Note: the PDK is modified. The flow below ran on ASAP7 with modified .lib files, in which the cells' delays, pin capacitances and power were randomly rescaled. The results are therefore not those of the original ASAP7. The other PDK files (.lef, .gds, wire RC) are unchanged.

[src/rtl/fifo_pkg.sv]
// Shared types and helpers for the fifo write-side arbiter.
package fifo_pkg;

   // Arbiter FSM states: IDLE arbitrates, GRANT streams words from the owner.
   typedef enum logic [0:0] {
      IDLE  = 1'b0,
      GRANT = 1'b1
   } arb_state_t;

   // Widest requester vector the round-robin helper handles.
   localparam int unsigned RR_MAX_REQ = 32'd32;

   // Round-robin pick: first set bit of req searching ptr, ptr+1, ... wrapping
   // modulo n_req. Returns ptr when no bit is set (callers gate with |req).
   function automatic logic [4:0] rr_pick(input logic [31:0] req,
                                          input logic [4:0]  ptr,
                                          input logic [5:0]  n_req);
      logic [4:0] pick;
      logic       found;
      logic [5:0] idx;
      logic [5:0] step;
      pick  = ptr;
      found = 1'b0;
      for (int i = 0; i < 32; i++) begin
         step = 6'(i);
         idx  = {1'b0, ptr} + step;
         if (idx >= n_req) begin
            idx = idx - n_req;
         end else begin
            idx = idx;
         end
         if ((step < n_req) && !found && req[idx[4:0]]) begin
            pick  = idx[4:0];
            found = 1'b1;
         end else begin
            pick  = pick;
         end
      end
      return pick;
   endfunction

endpackage

[src/rtl/rr_priority_pick.sv]
// Combinational rotate-and-priority-encode of a request vector from a pointer.
module rr_priority_pick
   import fifo_pkg::*;
#(
   parameter int N_REQ = 4,
   parameter int IDX_W = $clog2(N_REQ)
)
(
   input  logic [N_REQ-1:0] req,
   input  logic [IDX_W-1:0] ptr,
   output logic             any_req,
   output logic [IDX_W-1:0] pick
);

   // Search starts at ptr so the most recently served requester goes last.
   always_comb begin
      any_req = |req;
      pick    = IDX_W'(rr_pick(32'(req), 5'(ptr), 6'(N_REQ)));
   end

endmodule

[src/rtl/fifo_wr_arbiter.sv]
// Round-robin arbiter sharing one fifo write port between N_REQ requesters.
// A grant is held for up to BURST words; the write port is registered and the
// whole block stalls on the fifo almost-full flag.
module fifo_wr_arbiter
   import fifo_pkg::*;
#(
   parameter int N_REQ      = 4,
   parameter int WORD_WIDTH = 8,
   parameter int BURST      = 4
)
(
   input  logic                        clk,
   input  logic                        reset_n,
   input  logic [N_REQ-1:0]            i_req,
   input  logic [N_REQ*WORD_WIDTH-1:0] i_data,
   output logic [N_REQ-1:0]            o_ack,
   output logic                        o_w_en,
   output logic [WORD_WIDTH-1:0]       o_w_data,
   input  logic                        i_afull,
   output logic [$clog2(N_REQ)-1:0]    o_owner,
   output logic                        o_busy
);

   localparam int IDX_W = $clog2(N_REQ);
   localparam int CNT_W = $clog2(BURST + 1);
   localparam logic [CNT_W-1:0] LAST_CNT = CNT_W'(BURST - 1);
   localparam logic [IDX_W-1:0] LAST_IDX = IDX_W'(N_REQ - 1);

   arb_state_t            state_r;
   arb_state_t            state_nxt_s;
   logic [IDX_W-1:0]      owner_r;
   logic [IDX_W-1:0]      owner_nxt_s;
   logic [IDX_W-1:0]      rr_ptr_r;
   logic [IDX_W-1:0]      rr_ptr_nxt_s;
   logic [CNT_W-1:0]      count_r;
   logic [CNT_W-1:0]      count_nxt_s;
   logic                  w_en_r;
   logic                  w_en_nxt_s;
   logic [WORD_WIDTH-1:0] w_data_r;
   logic [WORD_WIDTH-1:0] w_data_nxt_s;

   logic                  pick_any_s;
   logic [IDX_W-1:0]      pick_idx_s;
   logic [N_REQ-1:0]      owner_onehot_s;
   logic                  owner_req_s;
   logic [WORD_WIDTH-1:0] owner_word_s;
   logic                  accept_s;
   logic [N_REQ-1:0]      ack_s;
   logic [IDX_W-1:0]      release_ptr_s;

   rr_priority_pick #(
      .N_REQ (N_REQ),
      .IDX_W (IDX_W)
   ) u_pick (
      .req     (i_req),
      .ptr     (rr_ptr_r),
      .any_req (pick_any_s),
      .pick    (pick_idx_s)
   );

   // Select the owner's request bit and data word through a one-hot decode.
   always_comb begin
      owner_onehot_s = {N_REQ{1'b0}};
      owner_req_s    = 1'b0;
      owner_word_s   = {WORD_WIDTH{1'b0}};
      for (int k = 0; k < N_REQ; k++) begin
         if (owner_r == IDX_W'(k)) begin
            owner_onehot_s[k] = 1'b1;
            owner_req_s       = i_req[k];
            owner_word_s      = i_data[k*WORD_WIDTH +: WORD_WIDTH];
         end else begin
            owner_onehot_s[k] = 1'b0;
         end
      end
   end

   // Next-state, counters, write-port next values and the combinational ack.
   always_comb begin
      state_nxt_s   = state_r;
      owner_nxt_s   = owner_r;
      rr_ptr_nxt_s  = rr_ptr_r;
      count_nxt_s   = count_r;
      w_en_nxt_s    = 1'b0;
      w_data_nxt_s  = w_data_r;
      accept_s      = 1'b0;
      ack_s         = {N_REQ{1'b0}};
      if (owner_r == LAST_IDX) begin
         release_ptr_s = {IDX_W{1'b0}};
      end else begin
         release_ptr_s = owner_r + IDX_W'(1);
      end
      case (state_r)
         IDLE: begin
            // One arbitration cycle per grant; nothing is accepted here.
            if (pick_any_s) begin
               owner_nxt_s = pick_idx_s;
               count_nxt_s = {CNT_W{1'b0}};
               state_nxt_s = GRANT;
            end else begin
               state_nxt_s = IDLE;
            end
         end
         GRANT: begin
            if (i_afull) begin
               // Stall: grant and burst count are frozen until space returns.
               state_nxt_s = GRANT;
            end else if (!owner_req_s) begin
               // Owner went quiet: it forfeits the rest of its burst.
               state_nxt_s  = IDLE;
               rr_ptr_nxt_s = release_ptr_s;
            end else begin
               accept_s     = 1'b1;
               ack_s        = owner_onehot_s;
               w_en_nxt_s   = 1'b1;
               w_data_nxt_s = owner_word_s;
               count_nxt_s  = count_r + CNT_W'(1);
               if (count_r == LAST_CNT) begin
                  state_nxt_s  = IDLE;
                  rr_ptr_nxt_s = release_ptr_s;
               end else begin
                  state_nxt_s  = GRANT;
               end
            end
         end
         default: begin
            state_nxt_s = IDLE;
         end
      endcase
   end

   // State and write-port registers; reset also drops a write in flight.
   always_ff @(posedge clk or negedge reset_n) begin
      if (!reset_n) begin
         state_r  <= IDLE;
         owner_r  <= {IDX_W{1'b0}};
         rr_ptr_r <= {IDX_W{1'b0}};
         count_r  <= {CNT_W{1'b0}};
         w_en_r   <= 1'b0;
         w_data_r <= {WORD_WIDTH{1'b0}};
      end else begin
         state_r  <= state_nxt_s;
         owner_r  <= owner_nxt_s;
         rr_ptr_r <= rr_ptr_nxt_s;
         count_r  <= count_nxt_s;
         w_en_r   <= w_en_nxt_s;
         w_data_r <= w_data_nxt_s;
      end
   end

   assign o_ack    = ack_s;
   assign o_w_en   = w_en_r;
   assign o_w_data = w_data_r;
   assign o_owner  = owner_r;
   assign o_busy   = (state_r == GRANT);

endmodule

[config.mk]
export PLATFORM = asap7
export DESIGN_NAME = fifo_wr_arbiter
export DESIGN_NICKNAME = d
export VERILOG_FILES = /design/src/rtl/fifo_pkg.sv /design/src/rtl/rr_priority_pick.sv /design/src/rtl/fifo_wr_arbiter.sv
export SDC_FILE = /design/constraint.sdc
export NUM_CORES = 1
export LEC_CHECK = 0
export ABC_AREA = 1
export BUFFER_PORTS_ARGS = -buffer_cell BUFx2_ASAP7_75t_R
export CORE_MARGIN = 0.5
export CORE_UTILIZATION = 48
export CORNER = TC
export CTS_CLUSTER_SIZE = 16
export DETAILED_ROUTE_END_ITERATION = 8
export PLACE_DENSITY = 0.82
export SYNTH_ARGS = -nofsm -noshare
export SYNTH_HDL_FRONTEND = slang
export SYNTH_SLANG_ARGS = --single-unit
export TC_NLDM_LIB_FILES = /design/modified/asap7sc7p5t_AO_RVT_TT_nldm_211120.lib /design/modified/asap7sc7p5t_INVBUF_RVT_TT_nldm_220122.lib /design/modified/asap7sc7p5t_OA_RVT_TT_nldm_211120.lib /design/modified/asap7sc7p5t_SIMPLE_RVT_TT_nldm_211120.lib /design/modified/asap7sc7p5t_SEQ_RVT_TT_nldm_220123.lib
[constraint.sdc]
# times in ps, capacitances in fF
create_clock -name clk -period 150 [get_ports clk]
set_input_delay 15 -clock clk [delete_from_list [all_inputs] [get_ports clk]]
set_output_delay 15 -clock clk [all_outputs]
set_load 1 [all_outputs]
[asap7_excerpts/config.mk]
# From asap7/config.mk (excerpt)
# A value set with ?= is a default, which the design's own settings replace.
export DONT_USE_CELLS          = *x1p*_ASAP7* *xp*_ASAP7*
export DONT_USE_CELLS          += SDF* ICG*
export IO_PLACER_H             ?= M4
export IO_PLACER_V             ?= M5
export PLACE_DENSITY ?= 0.60
export MIN_ROUTING_LAYER       ?= M2
export MIN_CLK_ROUTING_LAYER   ?= M4
export MAX_ROUTING_LAYER       ?= M7
[asap7_excerpts/tech.lef]
# From asap7/lef/asap7_tech_1x_201209.lef (excerpt)
LAYER M1
  TYPE ROUTING ;
  DIRECTION VERTICAL ;
  PITCH 0.036 ;
  WIDTH 0.018 ;
END M1
LAYER M2
  TYPE ROUTING ;
  DIRECTION HORIZONTAL ;
  WIDTH 0.018 ;
  PITCH 0.045 0.036 ;
END M2
LAYER M3
  TYPE ROUTING ;
  DIRECTION VERTICAL ;
  PITCH 0.036 ;
  WIDTH 0.018 ;
END M3
LAYER M4
  TYPE ROUTING ;
  DIRECTION HORIZONTAL ;
  PITCH 0.048 ;
  WIDTH 0.024 ;
END M4
LAYER M5
  TYPE ROUTING ;
  DIRECTION VERTICAL ;
  PITCH 0.048 ;
  WIDTH 0.024 ;
END M5
LAYER M6
  TYPE ROUTING ;
  DIRECTION HORIZONTAL ;
  PITCH 0.064 ;
  WIDTH 0.032 ;
END M6
LAYER M7
  TYPE ROUTING ;
  DIRECTION VERTICAL ;
  PITCH 0.064 ;
  WIDTH 0.032 ;
  TYPE ROUTING ;
  DIRECTION VERTICAL ;
END M7
# From asap7/lef/asap7sc7p5t_28_R_1x_220121a.lef (excerpt)
SITE asap7sc7p5t
  CLASS CORE ;
  SIZE 0.054 BY 0.270 ;
END asap7sc7p5t
[asap7_excerpts/setRC.tcl]
# From asap7/setRC.tcl (excerpt)
# Resistance in kohm and capacitance in fF, per um of wire. Final timing uses extracted values instead.
set_layer_rc -layer M2 -resistance 4.62311E-02 -capacitance 1.84542E-01
set_layer_rc -layer M3 -resistance 3.63251E-02 -capacitance 1.53955E-01
set_layer_rc -layer M4 -resistance 2.03083E-02 -capacitance 1.89434E-01
set_layer_rc -layer M5 -resistance 1.93005E-02 -capacitance 1.71593E-01
set_layer_rc -layer M6 -resistance 1.18619E-02 -capacitance 1.76146E-01
set_layer_rc -layer M7 -resistance 1.25311E-02 -capacitance 1.47030E-01
set_wire_rc -signal -resistance 3.23151E-02 -capacitance 1.73323E-01
set_wire_rc -clock -resistance 5.13971E-02 -capacitance 1.44549E-01
[asap7_excerpts/modified/cells.lib]
/* modified .lib (not the original values) */
/* An excerpt, not the whole library; the values are the modified ones that the flow read. Cells:
   for some kinds of gate, the type with the most instances after synthesis of the first run. Some
   cells of the worst setup path after synthesis of the first run are included. Some of that path's
   arcs have their delay table, with only the index points near the path's slews and loads. Where
   several tables fit an arc's edges, the slowest sets its delay; tables that set no delay on this
   path are left out. The other tables are samples, cut to their first index points. Units and
   nominal conditions, the same in each file, are given once. Other cells, attributes and tables are
   omitted. */
/* /design/modified/asap7sc7p5t_AO_RVT_TT_nldm_211120.lib (modified) */
library (asap7sc7p5t_AO_RVT_TT_nldm_211120) {
  delay_model : table_lookup;
  capacitive_load_unit (1,ff);
  leakage_power_unit : "1pW";
  time_unit : "1ps";
  voltage_unit : "1V";
  nom_voltage : 0.7;
  lu_table_template (delay_template_7x7_x1) {
    variable_1 : input_net_transition;
    variable_2 : total_output_net_capacitance;
  }
  cell (AO22x1_ASAP7_75t_R) {
    area : 0.13122;
    leakage_power () {
      value : 263.22;
    }
    pin (Y) {
      direction : output;
      function : "(A1 * A2) + (B1 * B2)";
    }
    pin (A1) {
      direction : input;
      capacitance : 0.36582;
    }
    pin (A2) {
      direction : input;
      capacitance : 0.400404;
    }
    pin (B1) {
      direction : input;
      capacitance : 0.388993;
    }
    pin (B2) {
      direction : input;
      capacitance : 0.414973;
    }
  }
  cell (AO22x2_ASAP7_75t_R) {
    area : 0.1458;
    pin (Y) {
      direction : output;
      function : "(A1 * A2) + (B1 * B2)";
      timing () {
        related_pin : "A2";
        timing_sense : positive_unate;
        timing_type : combinational;
        when : "(A1 * !B1 * B2)";
        cell_fall (delay_template_7x7_x1) {
          index_1 ("5, 10, 20");
          index_2 ("1.44, 2.88");
          values ( \
            "19.4573, 22.0838", \
            "20.4561, 23.0866", \
            "22.3571, 24.9851" \
          );
        }
      }
    }
    pin (A1) {
      direction : input;
      capacitance : 0.49999;
    }
    pin (A2) {
      direction : input;
      capacitance : 0.547504;
    }
    pin (B1) {
      direction : input;
      capacitance : 0.535187;
    }
    pin (B2) {
      direction : input;
      capacitance : 0.573193;
    }
  }
}
/* /design/modified/asap7sc7p5t_INVBUF_RVT_TT_nldm_220122.lib (modified) */
library (asap7sc7p5t_INVBUF_RVT_TT_nldm_211120) {
  lu_table_template (delay_template_7x7_x1) {
    variable_1 : input_net_transition;
    variable_2 : total_output_net_capacitance;
  }
  power_lut_template (power_template_7x7_x1) {
    variable_1 : input_transition_time;
    variable_2 : total_output_net_capacitance;
  }
  cell (BUFx12f_ASAP7_75t_R) {
    area : 0.26244;
    leakage_power () {
      value : 974.069;
    }
    pin (Y) {
      direction : output;
      function : "A";
      timing () {
        related_pin : "A";
        timing_sense : positive_unate;
        timing_type : combinational;
        cell_rise (delay_template_7x7_x1) {
          index_1 ("10, 20, 40");
          index_2 ("5.76, 11.52");
          values ( \
            "14.5865, 16.8104", \
            "17.3668, 19.5801", \
            "21.5533, 23.8241" \
          );
        }
      }
    }
    pin (A) {
      direction : input;
      capacitance : 2.29602;
    }
  }
  cell (INVx1_ASAP7_75t_R) {
    area : 0.04374;
    leakage_power () {
      value : 89.0163;
    }
    pin (Y) {
      direction : output;
      function : "!A";
      internal_power () {
        related_pin : "A";
        rise_power (power_template_7x7_x1) {
          index_1 ("5, 10");
          index_2 ("0.72, 1.44, 2.88");
          values ( \
            "0.0972608, 0.0998056, 0.101525", \
            "0.0929896, 0.0953904, 0.0961256" \
          );
        }
      }
    }
    pin (A) {
      direction : input;
      capacitance : 0.464946;
    }
  }
  cell (INVx3_ASAP7_75t_R) {
    area : 0.0729;
    pin (Y) {
      direction : output;
      function : "!A";
      timing () {
        related_pin : "A";
        timing_sense : negative_unate;
        timing_type : combinational;
        cell_fall (delay_template_7x7_x1) {
          index_1 ("20, 40");
          index_2 ("1.44, 2.88, 5.76, 11.52");
          values ( \
            "6.625, 8.68036, 11.8265, 16.9382", \
            "8.61226, 11.4725, 15.7922, 22.2451" \
          );
        }
      }
    }
    pin (A) {
      direction : input;
      capacitance : 1.32515;
    }
  }
}
/* /design/modified/asap7sc7p5t_OA_RVT_TT_nldm_211120.lib (modified) */
library (asap7sc7p5t_OA_RVT_TT_nldm_211120) {
  lu_table_template (delay_template_7x7_x1) {
    variable_1 : input_net_transition;
    variable_2 : total_output_net_capacitance;
  }
  cell (OAI21x1_ASAP7_75t_R) {
    area : 0.11664;
    leakage_power () {
      value : 323.596;
    }
    pin (Y) {
      direction : output;
      function : "(!A1 * !A2) + (!B)";
      timing () {
        related_pin : "A1";
        timing_sense : negative_unate;
        timing_type : combinational;
        cell_rise (delay_template_7x7_x1) {
          index_1 ("5, 10");
          index_2 ("0.72, 1.44");
          values ( \
            "6.09564, 7.77703", \
            "6.99067, 8.68893" \
          );
        }
      }
    }
    pin (A1) {
      direction : input;
      capacitance : 1.01228;
    }
    pin (A2) {
      direction : input;
      capacitance : 0.866772;
    }
    pin (B) {
      direction : input;
      capacitance : 1.13813;
    }
  }
}
/* /design/modified/asap7sc7p5t_SIMPLE_RVT_TT_nldm_211120.lib (modified) */
library (asap7sc7p5t_SIMPLE_RVT_TT_nldm_211120) {
  lu_table_template (delay_template_7x7_x1) {
    variable_1 : input_net_transition;
    variable_2 : total_output_net_capacitance;
  }
  power_lut_template (power_template_7x7_x1) {
    variable_1 : input_transition_time;
    variable_2 : total_output_net_capacitance;
  }
  cell (AND3x1_ASAP7_75t_R) {
    area : 0.08748;
    leakage_power () {
      value : 126.958;
    }
    pin (Y) {
      direction : output;
      function : "(A * B * C)";
      timing () {
        related_pin : "A";
        timing_sense : positive_unate;
        timing_type : combinational;
        cell_rise (delay_template_7x7_x1) {
          index_1 ("5, 10, 20");
          index_2 ("0.72, 1.44, 2.88");
          values ( \
            "17.5226, 20.5485, 25.7234", \
            "18.5592, 21.623, 26.7384", \
            "20.8521, 23.8278, 28.9936" \
          );
        }
      }
    }
    pin (A) {
      direction : input;
      capacitance : 0.619243;
    }
    pin (B) {
      direction : input;
      capacitance : 0.580666;
    }
    pin (C) {
      direction : input;
      capacitance : 0.579904;
    }
  }
  cell (NAND2x1_ASAP7_75t_R) {
    area : 0.08748;
    leakage_power () {
      value : 140.503;
    }
    pin (Y) {
      direction : output;
      function : "(!A) + (!B)";
      internal_power () {
        related_pin : "B";
        rise_power (power_template_7x7_x1) {
          index_1 ("5, 10, 20");
          index_2 ("0.72, 1.44, 2.88");
          values ( \
            "0.207468, 0.215721, 0.222405", \
            "0.199306, 0.205772, 0.213251", \
            "0.191231, 0.196151, 0.203604" \
          );
        }
      }
    }
    pin (A) {
      direction : input;
      capacitance : 0.722834;
    }
    pin (B) {
      direction : input;
      capacitance : 0.722942;
    }
  }
  cell (NAND2x2_ASAP7_75t_R) {
    area : 0.1458;
    pin (Y) {
      direction : output;
      function : "(!A) + (!B)";
      timing () {
        related_pin : "A";
        timing_sense : negative_unate;
        timing_type : combinational;
        cell_rise (delay_template_7x7_x1) {
          index_1 ("5, 10, 20");
          index_2 ("1.44, 2.88");
          values ( \
            "5.36016, 6.93893", \
            "6.24078, 7.79802", \
            "8.13597, 9.7188" \
          );
        }
      }
    }
    pin (A) {
      direction : input;
      capacitance : 1.4031;
    }
    pin (B) {
      direction : input;
      capacitance : 1.48885;
    }
  }
  cell (NOR2x1_ASAP7_75t_R) {
    area : 0.08748;
    leakage_power () {
      value : 191.206;
    }
    pin (Y) {
      direction : output;
      function : "(!A * !B)";
      timing () {
        related_pin : "A";
        timing_sense : negative_unate;
        timing_type : combinational;
        cell_rise (delay_template_7x7_x1) {
          index_1 ("5, 10");
          index_2 ("0.72, 1.44");
          values ( \
            "7.69181, 10.017", \
            "8.93795, 11.2815" \
          );
        }
      }
    }
    pin (A) {
      direction : input;
      capacitance : 1.00136;
    }
    pin (B) {
      direction : input;
      capacitance : 1.01718;
    }
  }
  cell (OR4x1_ASAP7_75t_R) {
    area : 0.10206;
    leakage_power () {
      value : 166.106;
    }
    pin (Y) {
      direction : output;
      function : "(A) + (B) + (C) + (D)";
      timing () {
        related_pin : "A";
        timing_sense : positive_unate;
        timing_type : combinational;
        cell_rise (delay_template_7x7_x1) {
          index_1 ("5, 10");
          index_2 ("0.72, 1.44, 2.88");
          values ( \
            "11.3371, 13.9122, 18.8036", \
            "12.7608, 15.3238, 20.2196" \
          );
        }
      }
    }
    pin (A) {
      direction : input;
      capacitance : 0.500787;
    }
    pin (B) {
      direction : input;
      capacitance : 0.463558;
    }
    pin (C) {
      direction : input;
      capacitance : 0.460133;
    }
    pin (D) {
      direction : input;
      capacitance : 0.476475;
    }
  }
  cell (TIEHIx1_ASAP7_75t_R) {
    area : 0.04374;
    leakage_power () {
      value : 1.76243;
    }
    pin (H) {
      direction : output;
      function : "1";
    }
  }
  cell (XOR2x2_ASAP7_75t_R) {
    area : 0.16038;
    leakage_power () {
      value : 392.444;
    }
    pin (Y) {
      direction : output;
      function : "(A * !B) + (!A * B)";
      timing () {
        related_pin : "A";
        timing_sense : positive_unate;
        timing_type : combinational;
        when : "!B";
        cell_rise (delay_template_7x7_x1) {
          index_1 ("5, 10");
          index_2 ("1.44, 2.88");
          values ( \
            "11.8706, 13.8838", \
            "12.4923, 14.5041" \
          );
        }
      }
    }
    pin (A) {
      direction : input;
      capacitance : 0.709044;
    }
    pin (B) {
      direction : input;
      capacitance : 0.748464;
    }
  }
}
/* /design/modified/asap7sc7p5t_SEQ_RVT_TT_nldm_220123.lib (modified) */
library (asap7sc7p5t_SEQ_RVT_TT_nldm_220123) {
  lu_table_template (delay_template_7x7) {
    variable_1 : input_net_transition;
    variable_2 : total_output_net_capacitance;
  }
  power_lut_template (passive_power_template_7x1) {
    variable_1 : input_transition_time;
  }
  cell (DFFASRHQNx1_ASAP7_75t_R) {
    area : 0.37908;
    leakage_power () {
      value : 646.363;
    }
    pin (QN) {
      direction : output;
      function : "IQN";
      timing () {
        related_pin : "CLK";
        timing_sense : non_unate;
        timing_type : rising_edge;
        cell_fall (delay_template_7x7) {
          index_1 ("5, 10");
          index_2 ("5.76, 11.52");
          values ( \
            "53.2259, 67.4916", \
            "54.3672, 68.636" \
          );
        }
      }
    }
    pin (CLK) {
      direction : input;
      capacitance : 0.421238;
      internal_power () {
        when : "(!D * !RESETN * !SETN * !QN)";
        rise_power (passive_power_template_7x1) {
          index_1 ("5, 10, 20");
          values ( \
            "0.38984, 0.385598, 0.378473" \
          );
        }
      }
    }
    pin (D) {
      direction : input;
      capacitance : 0.511128;
    }
    pin (RESETN) {
      direction : input;
      capacitance : 0.673209;
    }
    pin (SETN) {
      direction : input;
      capacitance : 0.9823;
    }
    ff (IQN,IQNN) {
      clear : "!SETN";
      clocked_on : "CLK";
      next_state : "!D";
      preset : "!RESETN";
    }
  }
}
The following results are with the modified .lib, not the original.
== The excerpt's cells in the synthesized netlist of the first run ==
Cells by type
  NAND2x1: count 58, area of all instances 5.074 um2
  INVx1: count 29, area of all instances 1.268 um2
  DFFASRHQNx1: count 17, area of all instances 6.444 um2
  OAI21x1: count 10, area of all instances 1.166 um2
  AO22x1: count 8, area of all instances 1.050 um2
  NAND2x2: count 7, area of all instances 1.021 um2
  XOR2x2: count 4, area of all instances 0.642 um2
  NOR2x1: count 4, area of all instances 0.350 um2
  BUFx12f: count 2, area of all instances 0.525 um2
  INVx3: count 2, area of all instances 0.146 um2
  AO22x2: count 1, area of all instances 0.146 um2
  OR4x1: count 1, area of all instances 0.102 um2
  AND3x1: count 1, area of all instances 0.087 um2
  TIEHIx1: count 1, area of all instances 0.044 um2
  other types (15): count 44, area of all instances 5.438 um2
  total: count 189, area of all instances 23.503 um2

== Slew, load and delay along the worst setup path after synthesis of the first run ==
OpenSTA, ideal clock, no wires.
Start of the path
  kind: reg2reg
  clock arrival at the launching flip-flop: 0.0 ps
Arc by arc
  DFFASRHQNx1: timing arc CLK to QN, edge in and out rise to fall, input slew 0.0 ps, fanout 5, load capacitance 6.15 fF, arc delay 53.0 ps, output arrival 53.0 ps
  NAND2x1: timing arc B to Y, edge in and out fall to rise, input slew 38.8 ps, fanout 2, load capacitance 3.19 fF, arc delay 16.0 ps, output arrival 69.0 ps
  INVx3: timing arc A to Y, edge in and out rise to fall, input slew 20.2 ps, fanout 9, load capacitance 5.18 fF, arc delay 11.2 ps, output arrival 80.2 ps
  AO22x2: timing arc A2 to Y, edge in and out fall to fall, input slew 12.7 ps, fanout 2, load capacitance 1.87 fF, arc delay 21.7 ps, output arrival 102.0 ps
  INVx2: timing arc A to Y, edge in and out fall to rise, input slew 9.8 ps, fanout 1, load capacitance 1.49 fF, arc delay 6.6 ps, output arrival 108.6 ps
  NAND2x2: timing arc B to Y, edge in and out rise to fall, input slew 7.3 ps, fanout 1, load capacitance 1.49 fF, arc delay 3.9 ps, output arrival 112.4 ps
  NAND2x2: timing arc B to Y, edge in and out fall to rise, input slew 4.4 ps, fanout 6, load capacitance 8.24 fF, arc delay 11.6 ps, output arrival 124.1 ps
  BUFx12f: timing arc A to Y, edge in and out rise to rise, input slew 24.1 ps, fanout 10, load capacitance 8.99 fF, arc delay 19.5 ps, output arrival 143.5 ps
  NAND3x1: timing arc A to Y, edge in and out rise to fall, input slew 10.6 ps, fanout 1, load capacitance 1.35 fF, arc delay 5.4 ps, output arrival 149.0 ps
  NAND2x2: timing arc A to Y, edge in and out fall to rise, input slew 8.2 ps, fanout 1, load capacitance 0.51 fF, arc delay 4.9 ps, output arrival 153.9 ps
At the end point
  arrival time: 153.9 ps
  data required time: 138.0 ps
  setup slack: -15.9 ps

The following results are with the modified .lib, not the original.
==> impl_metrics.json, run 1 <==
{
  "io_buffers": 54,
  "avgSynthCellArea_sq_um": 0.124,
  "initial_core_util": 0.504,
  "internal-power_uw": 853,
  "dieArea_sq_um": 64.0,
  "ios": 55,
  "synth_ff_type": "DFFASRHQNx1",
  "netlist_area_sq_um": 23.5,
  "pre_cts_slack_ps": -12.3,
  "synthArstFlopShare": 1.00,
  "ant_nets": 0,
  "clock_latency_ps": 38,
  "share_seq_of_total_power": 0.245,
  "leakage_nw": 41.3,
  "vdd_drop_max_mv": 8.19,
  "grt-ovfl-total": 0,
  "numCtsBuffers": 3,
  "h-tree-depth": 1,
  "ys_seq_area_frac": 0.274,
  "wl_m2_um": 186,
  "end_kind": "primary output",
  "drt-total-wl_um": 503,
  "layout-drive-gt1-share": 0.421,
  "crit_type": "flop to primary output",
  "grt_max_degree": 18,
  "relSlewSlack": 0.797,
  "finalSetupViolations": 20,
  "dr_total_vias": 1948,
  "swShare": 0.408,
  "crit_required_ps": 135,
  "viasPerCell": 5.58,
  "fmax_mhz": 5060,
  "grt_pass1_vias": 1903,
  "critPathLaunchType": "flop",
  "instances_no_fill": 349,
  "final_cell_mix": "61 x BUFx2, 57 x NAND2x1, 28 x INVx1",
  "drt-pass1-iter-count": 4,
  "clock-sinks": 17,
  "fin_setup_tns_ps": -684,
  "final_common_cell": "BUFx2",
  "fp.dieH_um": 8.00,
  "crit_fanout": 4,
  "core-area_sq_um": 46.7,
  "cts_buffer_depth": 2,
  "hp-class": "primary input to asynchronous set/reset pin",
  "diodes": 0,
  "p_clk_frac": 0.041,
  "wl_m4_um": 51,
  "p_per_area_nw_per_um2": 42900,
  "dieWidth_um": 8.00,
  "syn2layout_area_growth_pct": 42.9,
  "dp.cells": 324,
  "post_dp_cell_area_sq_um": 30.9,
  "worstMarginPinSlew_ps": 64.9,
  "switchingPower_uw": 588,
  "wl_per_cell_um": 1.44,
  "period_share": 1.32,
  "fin_worst_skew_ps": 2.54,
  "p_total_mw": 1.44,
  "synth-warning-count": 1,
  "combPwrFrac": 0.715,
  "violations": "negative setup slack",
  "grt_util_all_layers": 0.100,
  "synth_cells": 189,
  "max-cap-violations": 0,
  "rows": 25,
  "status": "finished, violations left",
  "cts_tree": "done",
  "final_util": 0.720,
  "holdWs_ps": 0.173,
  "rsz0062_at_grt": "true",
  "root_buffer": "BUFx2",
  "clkTransAtPathRegs_ps": 24,
  "worstPathArrival_ps": 183,
  "ys_ff_latch": 17,
  "place_congestion": 0.543,
  "grt_pass1_wl_um": 834,
  "fin_ws_ps": -47.7,
  "yosysUniqueCellTypes": 29,
  "wl_m3_um": 252,
  "drt_iter0_markers": 32,
  "layout.nets": 339,
  "maxSlewViolCount": 0,
  "timing.final.hold_violations": 0,
  "drc_errors": 0,
  "dpl.hpwl_um": 379,
  "fin_area_sq_um": 33.6,
  "min_period_ps": 198
}
-- cell usage after synthesis (2+ instances only) --
cell type    instances  area (sq um)
NAND2x1             58          5.07
INVx1               29          1.27
DFFASRHQNx1         17          6.44
NAND3x1             13          2.08
OAI21x1             10          1.17
AO22x1               8          1.05
OAI22x1              8          1.17
AO21x1               7         0.612
NAND2x2              7          1.02
INVx2                4         0.233
NOR2x1               4         0.350
XOR2x2               4         0.642
BUFx12f              2         0.525
INVx3                2         0.146
INVx5                2         0.204
-- path summary, 6_finish.rpt --
check                                        start                      end  slack, ps  cells after the start
hold / removal                             reset_n  o_w_data[1]$_DFFE_PN0P_        0.2                      2
hold reg to reg            o_w_data[7]$_DFFE_PN0P_  o_w_data[7]$_DFFE_PN0P_         40                      3
setup / recovery            o_owner[1]$_DFFE_PN0P_                 o_ack[0]        -48                     10
setup reg to reg            o_owner[0]$_DFFE_PN0P_   count_r[0]$_DFFE_PN0P_        -46                     14
min in group clk                         i_data[4]  o_w_data[4]$_DFFE_PN0P_          2                      5
max in group asynchronous                  reset_n   count_r[0]$_DFFE_PN0P_        133                      2
-- registers in the layout, summed over array words and instances (netlist names) --
signal and cells:
count_r 3, rr_ptr_r 2, o_busy 1, o_owner 2, o_w_data 8, o_w_en 1
-- power by group through the flow --
stage          combinational (mW)  clock [mW]  sequential, mW
3_3_place_gp                0.921           0           0.356
3_5_place_dp                0.929           0           0.357
4_1_cts                      1.01      0.0593           0.351
5_1_grt                      1.08      0.0632           0.356
2_1_floorplan               0.727           0           0.360
6_report                     1.03      0.0588           0.353
-- critical path: stages, from the launching register on --
cell,delay [ps]
DFFASRHQNx1,44
BUFx6f,19
INVx5,5
NAND2x2,6
INVx2,5
AO22x2,20
INVx2,7
NAND2x2,4
NAND2x2,8
NOR2x2,9
BUFx3,15
-- repair_timing --
action,in CTS,in global routing
endpoints found under the setup margin,20,23
resized for setup,14,5
pin swaps,4,5
hold buffers,9,0
cloned,0,1
setup buffers,8,6
endpoints found under the hold margin,25,0
-- area by class of cell --
type	instances	area (sq um)
repair buffers	94	8.25
tie cells	17	0.744
fillers	263	13.1
flip-flops and latches	17	6.44
clock inverters	1	0.0437
inverters	38	1.97
well taps	50	1.46
clock buffers	3	0.219
multi-input cells	129	14.4
-- cell families after synthesis --
logic type,after synthesis,synth area share
xor gates and xnor gates,5,0.0341
DFF,17,0.274
buffers and inverters,42,0.112
and+or+nand+nor,86,0.381
AOI/OAI and AO/OA,38,0.197
other,1,0.00186
-- metal layers --
layer  GRT usage  up-vias  share of wire
M2         0.240     1017           0.37
M1             -      798              -
M3         0.192      114           0.50
M5        0.0291        0          0.026
M7             0        -              0
M6             0        0              0
M4        0.0252       19           0.10
(Power assumes the default switching activity.)
==> run 2: changes to the inputs <==
- CORE_ASPECT_RATIO: not set -> 1.5
The following results are with the modified .lib, not the original.
==> run 2 against run 1 <==
Compared with the run above:
- the flow finishes with violations (negative hold slack, negative setup slack)
- global-route usage shrank 0.32 points
- sequential share of layout area is 0.25 points lower
- wire length shrank 6.0%
- non-clock buffer count is 4 higher
- highest routed layer unchanged
- cell area rose by 1.3%
- largest cell class unchanged
- fmax down 0.61%
- register-to-register slack about the same
- critical path depth unchanged
- setup slack worse by 1.2 ps
- sequential power about the same
- critical path type unchanged
- combinational power is essentially flat
- die area rose by 0.46%
==> impl_metrics.json, run 2 (synthesis gave the netlist of run 1 again) <==
{
  "status": "finished, violations left",
  "violations": "negative hold slack, negative setup slack",
  "cts_tree": "done",
  "syn2layout_area_growth_pct": 44.8,
  "worstPathArrival_ps": 184,
  "combPwrFrac": 0.714,
  "holdWs_ps": -0.00571,
  "cpMaxStageDelayCell": "DFFASRHQNx1",
  "numCtsBuffers": 3,
  "core-area_sq_um": 47.5,
  "p_per_area_nw_per_um2": 42100,
  "drt-pass1-iter-count": 2,
  "post_dp_cell_area_sq_um": 31.2,
  "pre_cts_slack_ps": -17.0,
  "finalSetupViolations": 21,
  "layout.nets": 343,
  "viasPerCell": 5.34,
  "internal-power_uw": 851,
  "root_buffer": "BUFx2",
  "maxSlewViolCount": 0,
  "swShare": 0.406,
  "instances_no_fill": 365,
  "crit_top_cell": "NAND2x2",
  "place_congestion": 0.492,
  "p_clk_frac": 0.039,
  "worstRegToRegCells": 14,
  "endpoint": "o_ack[0]",
  "share_seq_of_total_power": 0.247,
  "switchingPower_uw": 581,
  "cts_buffer_depth": 2,
  "fmax_mhz": 5030,
  "grt_util_all_layers": 0.0969,
  "crit_type": "flop to primary output",
  "io_buffers": 54,
  "largest_reg_flops": 8,
  "drc_errors": 0,
  "final_cell_mix": "60 x BUFx2, 56 x NAND2x1, 31 x BUFx3",
  "grt_max_degree": 18,
  "layout-drive-gt1-share": 0.432,
  "dpl.hpwl_um": 382,
  "timing.final.hold_violations": 1,
  "fp.dieH_um": 9.57,
  "max-cap-violations": 0,
  "end_kind": "primary output",
  "path_cells": "BUFx3, INVx5, NAND2x2, INVx4, AO21x2, INVx2, NAND2x2, NAND2x2, NOR2x2, BUFx3",
  "critPathLaunch": "o_owner[0]$_DFFE_PN0P_",
  "fin_ws_ps": -48.9,
  "fin_setup_tns_ps": -597,
  "dieWidth_um": 6.71,
  "critPathLaunchType": "flop",
  "dr_total_vias": 1949,
  "crit_required_ps": 135,
  "worstMarginPinSlew_ps": 65.1,
  "relSlewSlack": 0.797,
  "r2r_end": "count_r[0]$_DFFE_PN0P_",
  "initial_core_util": 0.495,
  "reg2reg_slack_ps": -45,
  "min_period_ps": 199,
  "drt_iter0_markers": 15,
  "grt_pass1_wl_um": 784,
  "wl_per_cell_um": 1.30,
  "p_total_mw": 1.43,
  "vdd_drop_max_mv": 21.1,
  "final_common_cell": "BUFx2",
  "h-tree-depth": 1,
  "clock-sinks": 17,
  "grt-ovfl-total": 0,
  "drt-total-wl_um": 473,
  "grt_pass1_vias": 1989,
  "leakage_nw": 41.0,
  "dp.cells": 337,
  "period_share": 1.33,
  "clock_latency_ps": 37,
  "clkTransAtPathRegs_ps": 23,
  "fin_area_sq_um": 34.0,
  "ant_nets": 0,
  "rows": 31,
  "dieArea_sq_um": 64.2,
  "rsz0062_at_grt": "true",
  "r2r_start": "o_owner[0]$_DFFE_PN0P_",
  "ios": 55,
  "hp-class": "primary input to asynchronous set/reset pin",
  "max_stage_delay_ps": 48,
  "crit_fanout": 5,
  "diodes": 0,
  "fin_worst_skew_ps": 2.83
}
run 2: cell types whose count changed in the layout (fill, tap and decap cells not counted):
cell     previous run  this run
BUFx12f             3         0
BUFx6f              6         9
BUFx2              61        60
BUFx3              27        31
NAND2x1            57        56
NAND2x2             8         9
BUFx4f              0         1
run 2: final cells by class:
class	instances	area, sq um
multi-input combinational	129	14.5
clock buffer	3	0.219
fill	236	13.4
timing repair buffer	98	8.30
sequential	17	6.44
clock inverter	1	0.0437
tap	62	1.81
tie	17	0.744
inverter	38	1.97
run 2: per-layer routing:
| metal | track usage | up-vias | wire length, um |
|---|---|---|---|
| M7 | 0 | - | 0 |
| M6 | 0 | 0 | 0 |
| M5 | 0.0346 | 0 | 18 |
| M4 | 0.0123 | 23 | 49 |
| M3 | 0.228 | 108 | 265 |
| M2 | 0.188 | 1012 | 140 |
| M1 | - | 806 | - |
run 2: worst min-delay path by stage:
stage | from | to | slack (ps) | cells past startpoint
3_5_place_dp | reset_n | count_r[1]$_DFFE_PN0P_ | 30 | 1
4_1_cts | reset_n | count_r[1]$_DFFE_PN0P_ | 0.8 | 2
2_1_floorplan | reset_n | count_r[0]$_DFFE_PN0P_ | 1 | 0
5_1_grt | reset_n | count_r[0]$_DFFE_PN0P_ | 0.9 | 2
6_report | reset_n | count_r[1]$_DFFE_PN0P_ | -0.006 | 2
3_3_place_gp | reset_n | count_r[1]$_DFFE_PN0P_ | 30 | 1
run 2: repair_timing:
item / 4_1_cts / 5_1_grt
hold buffers: 9 / 0
pin swaps: 7 / 5
endpoints found under the hold margin: 25 / 0
setup endpoints to repair: 23 / 23
gates resized for setup: 13 / 10
setup buffers: 6 / 12
cloned: 1 / 0
run 2: per-stage QoR:
| step | hold slack, ps | util |
|---|---|---|
| 2_1_floorplan | 1.03 | - |
| 3_3_place_gp | 30.2 | 0.658 |
| 3_5_place_dp | 30.5 | 0.658 |
| 4_1_cts | 0.767 | 0.692 |
| 5_1_grt | 0.869 | 0.717 |
| 6_report | -0.00571 | 0.717 |
run 2: power groups by stage:
stage | Clock [mW] | Sequential, mW | Combinational [mW]
detailed placement | 0 | 0.362 | 0.925
floorplan | 0 | 0.360 | 0.727
CTS | 0.0569 | 0.354 | 0.972
finish | 0.0556 | 0.354 | 1.02
global route | 0.0608 | 0.358 | 1.08
global placement | 0 | 0.362 | 0.913
run 2: worst max-delay path, delay by kind of cell (launching register included):
family | cells | cell delay (ps)
buffers and inverters | 5 | 52
DFF | 1 | 48
and+or+nand+nor | 4 | 28
AOI/OAI and AO/OA | 1 | 18
==> run 3: changes to the inputs <==
==> constraint.sdc (replaced) <==
# times in ps, capacitances in fF
create_clock -name clk -period 150 [get_ports clk]
set_input_delay 7.5 -clock clk [delete_from_list [all_inputs] [get_ports clk]]
set_output_delay 7.5 -clock clk [all_outputs]
set_load 1 [all_outputs]
The following results are with the modified .lib, not the original.
==> run 3 against run 2 <==
Compared with the run above:
- the flow finishes with violations (negative setup slack)
- clock power rose by 5.8%
- worst hold slack improved by 2.0 ps
- via count rose by 15%
- cell area rose by 6.2%
- register-to-register slack improved by 8 ps
- die area did not move
- flip-flop and latch count did not move
- utilization rose by 4.5 points
- combinational power rose by 5%
==> impl_metrics.json, run 3 (synthesis gave the netlist of run 1 again) <==
{
  "drt-pass1-iter-count": 2,
  "diodes": 0,
  "final_cell_mix": "87 x BUFx2, 56 x NAND2x1, 34 x BUFx3",
  "period_share": 1.29,
  "maxSlewViolCount": 0,
  "numCtsBuffers": 3,
  "dpl.hpwl_um": 402,
  "drc_errors": 0,
  "dr_total_vias": 2233,
  "rows": 31,
  "layout-drive-gt1-share": 0.482,
  "timing.final.hold_violations": 0,
  "end_kind": "primary output",
  "dieWidth_um": 6.71,
  "finalSetupViolations": 23,
  "crit_buf_inv": 5,
  "relSlewSlack": 0.790,
  "max_stage_delay_ps": 48,
  "cts_tree": "done",
  "clkTransAtPathRegs_ps": 25,
  "core-area_sq_um": 47.5,
  "grt_pass1_vias": 2216,
  "min_period_ps": 193,
  "fp.dieH_um": 9.57,
  "clock-sinks": 17,
  "max-cap-violations": 0,
  "vdd_drop_max_mv": 17.5,
  "violations": "negative setup slack",
  "fmax_mhz": 5180,
  "dieArea_sq_um": 64.2,
  "cp_top_family": "buffers and inverters",
  "status": "finished, violations left",
  "grt-ovfl-total": 0,
  "wl_per_cell_um": 1.62,
  "place_congestion": 0.508,
  "leakage_nw": 43.5,
  "ios": 55,
  "final_common_cell": "BUFx2",
  "cpMaxStageDelayCell": "DFFASRHQNx1",
  "crit_required_ps": 143,
  "p_per_area_nw_per_um2": 41000,
  "rsz0062_at_grt": "true",
  "path_cells": "BUFx6f, INVx5, NAND2x2, INVx2, AO22x2, INVx2, NAND2x2, NAND2x2, NOR2x1, BUFx3",
  "critPathLaunchType": "flop",
  "grt_util_all_layers": 0.122,
  "crit_fanout": 5,
  "h-tree-depth": 1,
  "layout.nets": 372,
  "fin_worst_skew_ps": 2.99,
  "pre_cts_slack_ps": -16.0,
  "worstMarginPinSlew_ps": 67.2,
  "fin_ws_ps": -43.2,
  "fillers": 203,
  "largest_reg_flops": 8,
  "cts_buffer_depth": 2,
  "crit_type": "flop to primary output",
  "initial_core_util": 0.495,
  "clock_latency_ps": 37,
  "drt-total-wl_um": 638,
  "ant_nets": 0,
  "holdWs_ps": 1.95,
  "root_buffer": "BUFx2",
  "crit_top_cell": "NAND2x2",
  "viasPerCell": 5.67,
  "io_buffers": 54,
  "drt_iter0_markers": 27,
  "grt_max_degree": 18,
  "worstPathArrival_ps": 186,
  "hp-class": "primary input to flop",
  "grt_pass1_wl_um": 961,
  "syn2layout_area_growth_pct": 53.8
}
==> run 3: per-layer routing <==
layer  wire length, um  part of all wire  track usage  vias up
M1                   -                 -            -      864
M2                 185              0.29        0.223     1224
M3                 384              0.60        0.309      124
M4                  53             0.083       0.0130       21
M5                  16             0.025       0.0293        0
M6                   0                 0            0        0
M7                   0                 0            0        -
==> run 3: layout make-up <==
cell class              count  area [sq um]  share of cell area
repair buffers            127          10.4               0.288
well taps                  62          1.81              0.0500
flip-flops and latches     17          6.44               0.178
tie cells                  17         0.744              0.0206
inverters                  38          1.97              0.0545
clock inverters             1        0.0437             0.00121
clock buffers               3         0.219             0.00605
multi-input cells         129          14.5               0.401
==> run 3: worst paths after layout <==
kind,depth (start not counted),slack [ps],end,start
setup / recovery,10,-43,o_ack[1],o_owner[1]$_DFFE_PN0P_
setup reg to reg,13,-37,count_r[0]$_DFFE_PN0P_,o_owner[1]$_DFFE_PN0P_
min in group asynchronous,3,6,o_w_data[6]$_DFFE_PN0P_,reset_n
hold reg to reg,3,41,o_w_data[7]$_DFFE_PN0P_,o_w_data[7]$_DFFE_PN0P_
hold / removal,4,2,o_w_data[3]$_DFFE_PN0P_,i_data[3]
max in group asynchronous,3,126,o_owner[0]$_DFFE_PN0P_,reset_n
==> run 3: where the power goes <==
part	internal, mW	switching, mW	leakage, nW
clock	0.0183	0.0405	0.288
combinational	0.531	0.537	36.8
sequential	0.315	0.0399	6.36
total	0.864	0.618	43.5
==> run 3: per-stage QoR <==
step                      cells  utilization  setup TNS, ps  total power, mW  cell area [sq um]
after CTS                   385        0.739           -482             1.41               35.1
after detailed placement    339        0.665           -172             1.31               31.5
after global routing        394        0.762           -650             1.53               36.1
after floorplan             205            -           -169             1.09               24.2
after global placement      339        0.665           -155             1.29               31.5
final                       394        0.762           -534             1.48               36.1
==> run 3: repair_timing <==
item,CTS,global route
resized for setup,9,8
hold buffers,35,1
setup endpoints to repair,23,23
setup buffers,7,9
pin swaps,6,9
endpoints found under the hold margin,25,1
gates cloned,1,0
==> run 3: worst min-delay path, cell delays in order <==
cell and delay, ps:
BUFx2 13, AO21x1 15, OAI22x1 8, OAI21x1 7
